## src/rtl/decrypt_pkg.sv

```systemverilog
// decrypt_pkg: shared FSM states, mode codes and mask pattern for the decrypt engine.
// Revision 1.0
`default_nettype none
package decrypt_pkg;

  typedef enum logic [1:0] {
    IDLE   = 2'd0,
    EXPAND = 2'd1,
    ROUND  = 2'd2,
    DONE   = 2'd3
  } state_t;

  localparam logic MODE_SUB = 1'b0;
  localparam logic MODE_XOR = 1'b1;

  // Bit s is the inversion applied to key segment s (mod 5): K,~K,~K,K,~K
  localparam logic [4:0] INV_PATTERN = 5'b10110;

  function automatic int frame_w(input int hdr_w, input int key_w, input int data_w);
    return hdr_w + key_w + data_w;
  endfunction

endpackage
`default_nettype wire

```

## src/rtl/mask_expand.sv

```systemverilog
// mask_expand: combinational key -> DATA_W mask, key tiled with per-segment inversion.
// Revision 1.0
`default_nettype none
module mask_expand
  import decrypt_pkg::*;
#(
  parameter int KEY_W  = 11,
  parameter int DATA_W = 61
) (
  input  logic [KEY_W-1:0]  i_key,
  output logic [DATA_W-1:0] o_mask
);

  for (genvar i = 0; i < DATA_W; i++) begin : g_bit
    assign o_mask[i] = i_key[i % KEY_W] ^ INV_PATTERN[(i / KEY_W) % 5];
  end

endmodule
`default_nettype wire

```

## src/rtl/decrypt_function_param.sv

```systemverilog
// decrypt_function_param: framed multi-round decryption engine with valid/ready on both sides.
// Revision 1.0
`default_nettype none
module decrypt_function_param
  import decrypt_pkg::*;
#(
  parameter int HDR_W  = 6,
  parameter int KEY_W  = 11,
  parameter int DATA_W = 61,
  parameter int ROUNDS = 1
) (
  input  logic                                       Clk,
  input  logic                                       Reset,
  input  logic                                       in_valid,
  output logic                                       in_ready,
  input  logic [frame_w(HDR_W, KEY_W, DATA_W)-1:0]   in_frame,
  output logic                                       out_valid,
  input  logic                                       out_ready,
  output logic [DATA_W-1:0]                          out_data,
  output logic                                       busy
);

  localparam int RND_W = $clog2(ROUNDS + 1);
  localparam logic [RND_W-1:0] c_LAST_RND = RND_W'(ROUNDS - 1);

  state_t              r_state, w_next;
  logic [KEY_W-1:0]    r_key, w_key_rot, w_mask_key;
  logic [DATA_W-1:0]   r_data, r_mask, w_mask;
  logic                r_mode;
  logic [RND_W-1:0]    r_rnd;
  logic                w_accept;
  logic                w_unused_hdr;

  assign w_key_rot    = {r_key[KEY_W-2:0], r_key[KEY_W-1]};
  // In ROUND the next mask must come from the key being rotated this cycle
  assign w_mask_key   = (r_state == ROUND) ? w_key_rot : r_key;
  assign w_accept     = in_valid & in_ready;
  assign out_data     = r_data;
  assign w_unused_hdr = &{1'b0, in_frame[HDR_W-1:1]};

  mask_expand #(.KEY_W(KEY_W), .DATA_W(DATA_W)) u_mask_expand (
    .i_key  (w_mask_key),
    .o_mask (w_mask)
  );

  always_ff @(posedge Clk or posedge Reset) begin
    if (Reset) r_state <= IDLE;
    else       r_state <= w_next;
  end

  always_comb begin
    w_next    = r_state;
    in_ready  = 1'b0;
    out_valid = 1'b0;
    busy      = 1'b1;
    case (r_state)
      IDLE: begin
        in_ready = 1'b1;
        busy     = 1'b0;
        if (in_valid) w_next = EXPAND;
      end
      EXPAND: w_next = ROUND;
      ROUND:  if (r_rnd == c_LAST_RND) w_next = DONE;
      DONE: begin
        out_valid = 1'b1;
        if (out_ready) begin
          in_ready = 1'b1;
          w_next   = in_valid ? EXPAND : IDLE;
        end
      end
      default: w_next = IDLE;
    endcase
  end

  always_ff @(posedge Clk or posedge Reset) begin
    if (Reset) begin
      r_key  <= '0;
      r_data <= '0;
      r_mask <= '0;
      r_mode <= MODE_SUB;
      r_rnd  <= '0;
    end else if (w_accept) begin
      r_data <= in_frame[HDR_W+KEY_W +: DATA_W];
      r_key  <= in_frame[HDR_W +: KEY_W];
      r_mode <= in_frame[0];
    end else if (r_state == EXPAND) begin
      r_mask <= w_mask;
      r_rnd  <= '0;
    end else if (r_state == ROUND) begin
      r_data <= (r_mode == MODE_XOR) ? (r_data ^ r_mask) : (r_data - r_mask);
      r_key  <= w_key_rot;
      r_mask <= w_mask;
      r_rnd  <= r_rnd + RND_W'(1);
    end
  end

endmodule
`default_nettype wire
```

## config.mk

```make
export PLATFORM = ihp-sg13g2
export DESIGN_NAME = decrypt_function_param
export DESIGN_NICKNAME = d
export VERILOG_FILES = /design/src/rtl/decrypt_pkg.sv /design/src/rtl/mask_expand.sv /design/src/rtl/decrypt_function_param.sv
export SDC_FILE = /design/constraint.sdc
export NUM_CORES = 1
export LEC_CHECK = 0
export BUFFER_PORTS_ARGS = -buffer_cell sg13g2_buf_2
export CAP_MARGIN = 20
export CORE_ASPECT_RATIO = 1.2
export CORE_MARGIN = 25
export CORE_UTILIZATION = 45
export CTS_CLUSTER_DIAMETER = 40
export DETAILED_ROUTE_END_ITERATION = 7
export PLACE_DENSITY_LB_ADDON = 0.3
export SYNTH_ARGS = -nofsm -noshare
export SYNTH_HDL_FRONTEND = slang
export SYNTH_SLANG_ARGS = --single-unit
```

## constraint.sdc

```tcl
create_clock -name Clk -period 5.2 [get_ports Clk]
set_clock_uncertainty 0.15 [all_clocks]
set_input_delay 0 -clock Clk [delete_from_list [all_inputs] [get_ports Clk]]
set_output_delay 0 -clock Clk [all_outputs]
set_load 0.02 [all_outputs]
```

# --- Yosys cells after proc, flatten, opt, wreduce, memory -nomap -nowiden ---
# Cells that the tools add are included.
totals:
  inputBits: 82
  output_inout_bits: 64
  reg_bits: 137
  elab_cells: 55
op_classes:
  n_bitwise: 14
  eq_ne: 7
  n_addsub: 2
  n_reduce_logical: 6
  n_mux: 20
op_table:
  columns: ["operator", "n"]
  rows:
  - ["two-way mux 61 bit", 6]
  - ["subtractor 61 bit", 1]
  - ["bitwise XOR 61 bit", 1]
  - ["two-way mux 11 bit", 3]
  - ["inverter 1 bit", 12]
  - ["inequality test 2 bit (second input constant)", 4]
  - ["one-hot mux 2 bit (4 select lines)", 1]
  - ["two-way mux 1 bit", 6]
  - ["two-way mux 2 bit", 3]
  - ["equality test 2 bit (second input constant)", 2]
  - ["AND reduction 2 bit", 2]
  - ["nonzero test 2 bit", 2]
  - ["AND reduction 3 bit", 1]
  - ["equality test 2 x 1 -> 1 bit (second input constant)", 1]
  - ["zero test 2 bit", 1]
  - ["one-hot mux 1 bit (2 select lines)", 1]
  - ["adder 1 bit (second input constant)", 1]
  - ["bitwise AND 1 bit", 1]

# --- Logic depth before layout (Yosys ltp) ---
# Gate-level depths: netlist (run 1).
depth:
  depth_word: 5
  ltp_mapped: 16
  ltp_nobuf: 13

# --- Modules after synthesis ---
# A second synthesis (run 1) with hierarchy kept.
hier_totals:
  cells_unflattened: 1404
  hier_area_um2: 19072.7
modules_own_cells:
  columns: ["module", "n_inst", "cells_per_inst", "seq_area_each_um2", "area_each_um2"]
  rows:
  - ["decrypt_function_param", 1, 1343, 6711.5, 18630.0]
  - ["mask_expand", 1, 61, 0.0, 442.7]

# --- Least setup slack after synthesis (run 1) ---
# No wires, ideal clock.
synth_path:
  path_type: "register to register"
  startpoint: "register r_data[14] (netlist: out_data[14])"
  endpoint: "register r_data[60] (netlist: out_data[60])"
  setup_time_ps: 128
  stages_incl_launch_ff: 16
  slack_ps: 2938
  path_buffers: 2
  synth_period_minus_slack_ps: 2262
  t_required_ps: 4922
  arrival_ps: 1984
  path_cell_list: "dfrbpq_1 buf_2 xnor2_1 nand4_1 or3_1 a21oi_1 a221oi_1 buf_4 a221oi_1 or4_1 nand3_1 a221oi_1 o21ai_1 nand3_1 and4_1 nor4_2"
synth_between:
  elab_chain_len: 5
synth_lines:
  columns: ["element", "line", "source"]
  rows:
  - ["start, declared", "decrypt_function_param.sv:28", "logic [DATA_W-1:0] r_data, r_mask, w_mask;"]
  - ["start signal, assigned", "decrypt_function_param.sv:83", "r_data <= in_frame[HDR_W+KEY_W +: DATA_W];"]
  - ["start signal, assigned", "decrypt_function_param.sv:90", "r_data <= (r_mode == MODE_XOR) ? (r_data ^ r_mask) : (r_data - r_mask);"]
  - ["subtractor 61 bit", "decrypt_function_param.sv:90", null]
  - ["two-way mux 61 bit", "decrypt_function_param.sv:90", null]
  - ["two-way mux 61 bit", "decrypt_function_param.sv:89", "end else if (r_state == ROUND) begin"]
  - ["two-way mux 61 bit", "decrypt_function_param.sv:86", "end else if (r_state == EXPAND) begin"]
  - ["two-way mux 61 bit", "decrypt_function_param.sv:82", "end else if (w_accept) begin"]
# No other way between the ends. The select of a mux whose other input is x is not followed.
# A chain may end at the register's enable or synchronous reset.

==> results of run 1 <==
[flip-flops by register name, summed over array words and instances (netlist names)]
name	flops
r_mask	22
r_mode	1
r_state	2
r_key	11
r_rnd	1
out_data	61
[synth_stat cells]
library cell	number
a21o_1	17
a21o_2	1
a21oi_1	120
a21oi_2	1
a221oi_1	42
a22oi_1	43
and2_1	28
and3_1	7
and4_1	3
buf_1	76
buf_16	1
buf_2	14
buf_4	13
buf_8	7
dfrbpq_1	98
inv_1	88
inv_2	2
mux2_1	11
nand2_1	117
nand2b_1	70
nand2b_2	1
nand3_1	45
nand3b_1	8
nand4_1	11
nor2_1	145
nor2b_1	60
nor2b_2	4
nor3_1	48
nor4_1	11
nor4_2	2
o21ai_1	156
or2_1	9
or3_1	15
or4_1	6
xnor2_1	68
xor2_1	8
[per-stage QoR]
stage | hold WS (ns) | area, um^2 | utilization, % | cells
floorplan | -0.0544 | 16600 | - | 1356
CTS | 0.0515 | 19800 | 54.6 | 1614
global route | 0.0576 | 19800 | 54.6 | 1614
detailed placement | 0.0193 | 17600 | 48.6 | 1500
finish | 0.0813 | 19800 | 54.6 | 1614
global placement | 0.0139 | 17600 | 48.6 | 1500
[path summary, 6_finish.rpt]
| check | endpoint | slack (ns) |
|---|---|---|
| min in group asynchronous | out_data[54]$_DFFE_PP0P_ | 0.16 |
| setup / recovery | out_data[54]$_DFFE_PP0P_ | 2.20 |
| max in group asynchronous | out_data[15]$_DFFE_PP0P_ | 3.63 |
| setup reg to reg | out_data[54]$_DFFE_PP0P_ | 2.20 |
| hold / removal | out_data[26]$_DFFE_PP0P_ | 0.08 |
| hold reg to reg | out_data[49]$_DFFE_PP0P_ | 0.18 |
[worst max-delay path: cells and delay by family (launching register included)]
family	cells	cell delay (ns)
AOI/OAI and AO/OA	8	1.63
xor gates and xnor gates	1	0.17
buffers and inverters	1	0.05
DFF	1	0.26
and+or+nand+nor	3	0.62
[cell families after synthesis]
kind of cell    share of synthesized area (%)
buf+inv                                  9.45
simple gates                             30.8
flops                                    28.9
mux                                      1.20
compound gates                           23.0
xor+xnor                                 6.64
[what timing repair did]
action / 4_1_cts / 5_1_grt
hold buffers: 83 / 0
endpoints found under the setup margin: 0 / 0
hold endpoints to repair: 76 / 0
[layer usage]
layer,track usage [%],up-vias
Metal4,0.479,3
Metal1,-,5222
Metal2,25.6,4704
Metal3,14.4,441
Metal5,0,-
[final cells by class]
cell class              instances  area (um^2)  area share (%)
flip-flops and latches         98         4800            24.2
inverters                      90          494            2.49
clock buffers                  17          749            3.78
repair buffers                338         3460            17.4
multi-input cells            1057        10200            51.7
clock inverters                14         76.2           0.384
==> impl_metrics.tcl, run 1 <==
set metrics [dict create \
    synth.area.top_cells "dfrbpq_1 (29%), o21ai_1 (8.5%), a21oi_1 (6.6%)" \
    synth_top_area_share_pct 28.9 \
    period_share_pct 57.7 \
    antenna_left 0 \
    die_w_um 225 \
    area_delta_synth_final_pct 19.3 \
    viasPerCell 6.43 \
    postSynthAreaPerCell_um2 12.3 \
    critPathLaunch "r_mask[55]$_DFFE_PP0P_" \
    worstMarginPinSlew_ns 0.414 \
    drt-metal2-wl_mm 22.9 \
    critPathSlowestCell "a221oi_1" \
    hp-class "input port to flop" \
    worstPathCellList "nor2b_2 > a221oi_1 > o21ai_1 > nand3b_1 > a221oi_1 > a221oi_1 > or3_1 > a21oi_1 > o21ai_1 > xnor2_1 > o21ai_1 > a221oi_1 > inv_1" \
    core-area_um2 36300 \
    dieArea_um2 58700 \
    firstDrtPassIters 5 \
    ctsRootBufferMaster "buf_8" \
    synthCells 1356 \
    tns_ns 0 \
    finalWorstSetupSlack_ns 2.20 \
    yosys_warnings 1 \
    htree_levels 4 \
    cts_setup_buffers 0 \
    hold_violations 0 \
    crit_path_frequent_cell "a221oi_1" \
    fp-row-count 55 \
    antenna_found_initial 0 \
    grt-ovfl-total 0 \
    r2r-start "r_mask[55]$_DFFE_PP0P_" \
    numCtsBuffers 17 \
    grt_pass1_wl_mm 67.3 \
    ys_seq_area_share_pct 28.9 \
    clkTransAtPathRegs_ns 0.03 \
    routed-wl-metal3_mm 18.4 \
    tap_cells 0 \
    fin_nets 1684 \
    top_layer "Metal5" \
    drc_errors 0 \
    cp_max_fo 6 \
    grt_pass1_vias 9702 \
    setup_viol_count_final 0 \
    io_pins 146 \
    maxSlewHeadroom_pct 83.5 \
    cap_violations 0 \
    clock_latency_ns 0.30 \
    wl_metal4_mm 3.00 \
    initial_core_util_pct 45.8 \
    reg2regPathDepth 13 \
    holdCritStartpoint "in_frame[43]" \
    worstPathRequired_ns 5.24 \
    critPathCaptureType "flop" \
    violations "fanout limit" \
    fmax_mhz 333 \
    syn_nets 1438 \
    finalWirelength_mm 44.3 \
    ctsResizeCount 0 \
    synth_top_area_cell "dfrbpq_1" \
    cts_tree "done" \
    clock_sinks 98 \
    final_cell_mix "o21ai_1 (156), nor2_1 (145), buf_2 (140)" \
    drt-initial-drc-count 753 \
    critPathLaunchType "flop" \
    grt_use_total_pct 9.82 \
    die_y_um 261 \
    worstSetupPathType "flop to flop" \
    period_minus_slack_ns 3.00 \
    hpwl_mm 35.2 \
    rsz0062_at_grt "no" \
    status "finished, violations left" \
    vias 10370 \
    wl_per_cell_um 27.5 \
    ys_types 36 \
    port_buffers 140 \
    synth.cell_area_um2 16600 \
    n_antenna_cell 0 \
    dpl_worst_slack_ns 2.25 \
    ys_ff_latch 98 \
    max_stage_delay_ns 0.36 \
    drv_fanout 1 \
    cts.path.max_buffers 2 \
    slew_viol_final 0 \
    drive_gt1_share_pct 10.4 \
    place_congestion 0.542 \
    final_common_cell "o21ai_1" \
    nFillCells 2128 \
    grt_max_degree 17 \
    min_delay_path_depth 4 \
    cp.arrival_ns 3.04 \
]
Power of run 1 is left out: the tool's default activity adds up to more than one toggle a clock period on the data nets, which glitch-free logic cannot reach.
==> run 2: changes to the inputs <==
--- a/config.mk
+++ b/config.mk
@@ -5,6 +5,7 @@
 export SDC_FILE = /design/constraint.sdc
 export NUM_CORES = 1
 export LEC_CHECK = 0
+export ABC_AREA = 1
 export BUFFER_PORTS_ARGS = -buffer_cell sg13g2_buf_2
 export CAP_MARGIN = 20
 export CORE_ASPECT_RATIO = 1.2
==> constraint.sdc (replaced) <==
create_clock -name Clk -period 2.6 [get_ports Clk]
set_clock_uncertainty 0.15 [all_clocks]
set_input_delay 0 -clock Clk [delete_from_list [all_inputs] [get_ports Clk]]
set_output_delay 0 -clock Clk [all_outputs]
set_load 0.02 [all_outputs]
==> impl_metrics.tcl, run 2 <==
set metrics [dict create \
    status "finished, violations left" \
    violations "fanout limit, setup timing" \
    antenna_found_initial 0 \
    postSynthAreaPerCell_um2 11.7 \
    seqCellArea_um2 4820 \
    n_antenna_cell 0 \
    fin_nets 1633 \
    drv_fanout 1 \
    rrSetupSlack_ns -0.007 \
    rsz0062_at_grt "yes" \
    numCtsBuffers 17 \
    grt_max_degree 17 \
    ys_ff_latch 98 \
    synth-simple-area-share_pct 29.1 \
    tap_cells 0 \
    drt-initial-drc-count 562 \
    final_util_pct 58.3 \
    r2r-end "out_data[3]$_DFFE_PP0P_" \
    cts.path.max_buffers 2 \
    synth_compound_area_share_pct 20.6 \
    synth-main-ff-cell "dfrbpq_1" \
    initial_core_util_pct 45.7 \
    grt_use_total_pct 9.89 \
    ys_seq_area_share_pct 33.6 \
    crit_path_frequent_cell "buf_1" \
    finalWirelength_mm 40.2 \
    maxSlewHeadroom_pct 86.4 \
    hold_violations 0 \
    yosys_warnings 1 \
    hp-class "input port to flop" \
    hpwl_mm 32.3 \
    multi_input_area_um2 7920 \
    io_pins 146 \
    fmax_mhz 384 \
    ctsRootBufferMaster "buf_8" \
    area_delta_synth_final_pct 27.5 \
    synthTopCellsByCount "nor2_1 (258), inv_1 (211), o21ai_1 (121)" \
    final_cell_mix "nor2_1 (258), inv_1 (224), buf_2 (143)" \
    worstMarginPinSlew_ns 0.340 \
    synth.area.top_cells "dfrbpq_1 (34%), nor2_1 (13%), inv_1 (8.0%)" \
    setup_viol_count_final 1 \
    synthCells 1226 \
    fp-row-count 51 \
    clkTransAtPathRegs_ns 0.03 \
    vias 9042 \
    critPathSlowestCell "dfrbpq_2" \
    clock_sinks 98 \
    dieArea_um2 52200 \
    nFillCells 1761 \
    r2r-start "out_data[1]$_DFFE_PP0P_" \
    core-area_um2 31300 \
    die_y_um 245 \
    synth.cell_area_um2 14300 \
    synth_top_area_cell "dfrbpq_1" \
    critPathCaptureType "flop" \
    place_congestion 0.530 \
    slew_viol_final 0 \
    drive_gt1_share_pct 15.9 \
    grt-ovfl-total 0 \
    tns_ns -0.00655 \
    cap_violations 0 \
    synth_comb_area_leader "simple AND/OR/NAND/NOR gates" \
    ys_types 31 \
    critPathLaunch "out_data[1]$_DFFE_PP0P_" \
    synth_top_area_share_pct 33.6 \
    largest_reg_flops 61 \
    critPathLaunchType "flop" \
    final_common_cell "nor2_1" \
    yosysMostFrequentCell "nor2_1" \
    period_minus_slack_ns 2.61 \
    finalWorstSetupSlack_ns -0.00655 \
    port_buffers 140 \
    viasPerCell 5.79 \
    worstSetupPathType "flop to flop" \
    wl_per_cell_um 25.7 \
    htree_levels 4 \
    die_w_um 213 \
    grt_pass1_wl_mm 58.7 \
    clock_latency_ns 0.30 \
    period_share_pct 100 \
    max_stage_delay_ns 0.19 \
    worstPathRequired_ns 2.63 \
    grt_pass1_vias 8533 \
    cp.arrival_ns 2.64 \
    syn_nets 1308 \
    crit_path_end "out_data[3]$_DFFE_PP0P_" \
    synthMuxAreaShare_pct 0.254 \
    cts_tree "done" \
    synth_xor_area_share_pct 5.07 \
    reg2regPathDepth 30 \
    antenna_left 0 \
    firstDrtPassIters 5 \
    hold_slack_ns 0.0260 \
    drc_errors 0 \
    cp_max_fo 3 \
]
[run 2: cell types whose count changed after synthesis, sizes merged, moves of 40 or more]
cell    delta
nand2b    -55
nand2     +49
nor2     +115
buf       -74
nor3      -40
inv      +127
nor2b     -56
[run 2: routing by layer]
layer	routed length, um	global-route usage [%]
Metal3	17700	15.7
Metal4	2380	0.215
Metal2	20000	24.5
Metal5	25	0
[run 2: logic make-up (layout without fill, tap and decap cells)]
group | after synthesis | after routing
buffers and inverters | 254 | 591
DFF | 98 | 98
muxes | 2 | 2
xor gates and xnor gates | 50 | 50
AOI/OAI and AO/OA | 304 | 304
and+or+nand+nor | 518 | 518
[run 2: worst min path at each step]
stage / start / to / slack [ns] / cells after the start
4_1_cts: in_valid / r_key[1]$_DFFE_PP0P_ / 0.005 / 4
5_1_grt: in_valid / r_key[1]$_DFFE_PP0P_ / 0.04 / 4
3_3_place_gp: out_ready / r_state[0]$_DFFE_PP0P_ / 0.002 / 2
6_report: in_valid / r_key[1]$_DFFE_PP0P_ / 0.03 / 4
2_1_floorplan: out_ready / r_state[0]$_DFFE_PP0P_ / -0.07 / 1
3_5_place_dp: out_ready / r_state[0]$_DFFE_PP0P_ / 0.004 / 2
[run 2: stage by stage]
stage          instance area, um^2  setup WS [ns]  instances
3_5_place_dp                 15800         0.0842       1418
3_3_place_gp                 15800          0.156       1418
2_1_floorplan                14300          0.442       1226
5_1_grt                      18200         -0.180       1563
4_1_cts                      17900         0.0627       1528
6_report                     18200       -0.00655       1563
[run 2: worst max-delay path: cells and delay by family, from the launching register on]
family                 cells  cell delay (ns)
flip-flops                 1             0.19
AO/OA/AOI/OAI              2             0.17
XOR/XNOR                   1             0.12
buffers and inverters     24             1.62
AND/OR/NAND/NOR            3             0.24
[run 2: what timing repair did]
action | 4_1_cts | 5_1_grt
resized for setup | 0 | 23
hold endpoints to repair | 79 | 0
setup buffers | 0 | 35
setup endpoints to repair | 0 | 19
hold buffers | 79 | 0
[run 2: area by class of cell]
class                           count  share of cell area [%]
Inverter                          217                    6.63
Multi-Input combinational cell    874                    43.4
Sequential cell                    98                    26.4
Clock buffer                       17                    4.11
Clock inverter                     14                   0.418
Timing Repair Buffer              343                    19.0
Power of run 2 is left out for the same reason.
==> run 3: changes to the inputs <==
--- a/config.mk
+++ b/config.mk
@@ -9,7 +9,7 @@
 export BUFFER_PORTS_ARGS = -buffer_cell sg13g2_buf_2
 export CAP_MARGIN = 20
 export CORE_ASPECT_RATIO = 1.2
-export CORE_MARGIN = 25
+export CORE_MARGIN = 35
 export CORE_UTILIZATION = 45
 export CTS_CLUSTER_DIAMETER = 40
 export DETAILED_ROUTE_END_ITERATION = 7
==> constraint.sdc (replaced) <==
create_clock -name Clk -period 2.19 [get_ports Clk]
set_clock_uncertainty 0.15 [all_clocks]
set_input_delay 0 -clock Clk [delete_from_list [all_inputs] [get_ports Clk]]
set_output_delay 0 -clock Clk [all_outputs]
set_load 0.02 [all_outputs]
==> impl_metrics.tcl, run 3 (synthesis gave the netlist of run 2 again) <==
set metrics [dict create \
    nFillCells 1709 \
    core-area_um2 30700 \
    antenna_found_initial 0 \
    drive_gt1_share_pct 17.9 \
    routed-wl-metal3_mm 19.0 \
    critPathCaptureType "flop" \
    maxSlewHeadroom_pct 88.4 \
    die_y_um 265 \
    htree_levels 4 \
    holdCritStartpoint "in_valid" \
    final_cell_mix "nor2_1 (247), inv_1 (223), buf_1 (222)" \
    ctsRootBufferMaster "buf_8" \
    hpwl_mm 35.2 \
    finalWirelength_mm 44.4 \
    setup_viol_count_final 34 \
    worstSetupPathType "flop to flop" \
    firstDrtPassIters 5 \
    cts.path.max_buffers 2 \
    worstPathRequired_ns 2.24 \
    cp_max_fo 4 \
    clock_latency_ns 0.31 \
    grt_max_degree 17 \
    fmax_mhz 407 \
    dieArea_um2 61700 \
    vias 9719 \
    wl_per_cell_um 26.3 \
    period_minus_slack_ns 2.46 \
    critPathLaunchType "flop" \
    violations "fanout limit, setup timing" \
    final_util_pct 63.1 \
    port_buffers 140 \
    numCtsBuffers 17 \
    critPathSlowestCell "dfrbpq_2" \
    r2r-end "out_data[60]$_DFFE_PP0P_" \
    r2r-start "r_mask[58]$_DFFE_PP0P_" \
    slew_viol_final 0 \
    finalWorstSetupSlack_ns -0.265 \
    rrSetupSlack_ns -0.27 \
    drt-initial-drc-count 684 \
    viasPerCell 5.75 \
    place_congestion 0.541 \
    final_common_cell "nor2_1" \
    cts_tree "done" \
    holdPathEnd "out_data[37]$_DFFE_PP0P_" \
    grt-ovfl-total 0 \
    max_stage_delay_ns 0.20 \
    drt-metal2-wl_mm 21.9 \
    tap_cells 0 \
    fp-row-count 50 \
    largest_reg_flops 61 \
    cp.arrival_ns 2.50 \
    grt_use_total_pct 9.30 \
    hp-class "input port to flop" \
    wl_metal4_mm 3.56 \
    drc_errors 0 \
    io_pins 146 \
    grt_pass1_vias 9382 \
    initial_core_util_pct 46.6 \
    reg2regPathDepth 32 \
    clkTransAtPathRegs_ns 0.03 \
    grt_pass1_wl_mm 65.4 \
    fin_nets 1759 \
    min_delay_path_depth 5 \
    status "finished, violations left" \
    crit_path_frequent_cell "nand2_2" \
    n_antenna_cell 0 \
    hold_violations 0 \
    clock_sinks 98 \
    area_delta_synth_final_pct 35.2 \
    period_share_pct 112 \
    die_w_um 233 \
    antenna_left 0 \
    worstMarginPinSlew_ns 0.290 \
    drv_fanout 1 \
    cap_violations 0 \
    rsz0062_at_grt "yes" \
]
==> run 3: worst max path at each step <==
stage                                 start                        to  slack [ns]  depth (start not counted)
detailed placement  out_data[1]$_DFFE_PP0P_  out_data[54]$_DFFE_PP0P_       -0.19                         32
CTS                  r_mask[57]$_DFFE_PP0P_  out_data[54]$_DFFE_PP0P_       -0.15                         32
global route         r_mask[57]$_DFFE_PP0P_  out_data[60]$_DFFE_PP0P_       -0.46                         34
global placement    out_data[1]$_DFFE_PP0P_  out_data[54]$_DFFE_PP0P_       -0.16                         32
finish               r_mask[58]$_DFFE_PP0P_  out_data[60]$_DFFE_PP0P_       -0.27                         32
floorplan           out_data[3]$_DFFE_PP0P_  out_data[54]$_DFFE_PP0P_        0.03                         31
==> run 3: layout make-up <==
| cell class | instances | area (um^2) | share of cell area, % |
|---|---|---|---|
| inverters | 217 | 1210 | 6.26 |
| flip-flops and latches | 98 | 4820 | 24.9 |
| multi-input cells | 874 | 8030 | 41.5 |
| clock buffers | 17 | 749 | 3.88 |
| repair buffers | 469 | 4450 | 23.0 |
| clock inverters | 14 | 76.2 | 0.394 |
==> run 3: timing repair <==
action | in CTS | in global routing
setup buffers | 81 | 16
hold buffers | 80 | 0
pin swaps | 15 | 29
cloned | 0 | 0
endpoints found under the hold margin | 76 | 0
endpoints found under the setup margin | 31 | 39
resized for setup | 38 | 31
==> run 3: critical path, delay by kind of cell (launching register included) <==
| family | cells | cell delay [ns] |
|---|---|---|
| AO/OA/AOI/OAI | 2 | 0.24 |
| buffers and inverters | 2 | 0.19 |
| flip-flops | 1 | 0.20 |
| AND/OR/NAND/NOR | 28 | 1.57 |
==> run 3: metal layers <==
layer	part of all wire, %	up-vias	track usage, %
Metal1	-	4900	-
Metal2	49	4392	22.9
Metal3	43	425	14.3
Metal4	8.0	2	1.09
Metal5	0.014	-	0
==> run 3: metrics by stage <==
stage | cell area, um^2 | worst slack (ns) | hold slack, ns | setup TNS (ns) | std cells
after floorplan | 14300 | 0.0319 | -0.0681 | 0 | 1226
after global placement | 16500 | -0.161 | 0.00156 | -2.06 | 1511
after detailed placement | 16500 | -0.191 | 0.00360 | -3.00 | 1511
after CTS | 19300 | -0.148 | 0.000588 | -2.16 | 1703
after global routing | 19300 | -0.458 | 0.0749 | -11.67 | 1689
final | 19300 | -0.265 | 0.0576 | -5.39 | 1689
Power of run 3 is left out for the same reason.
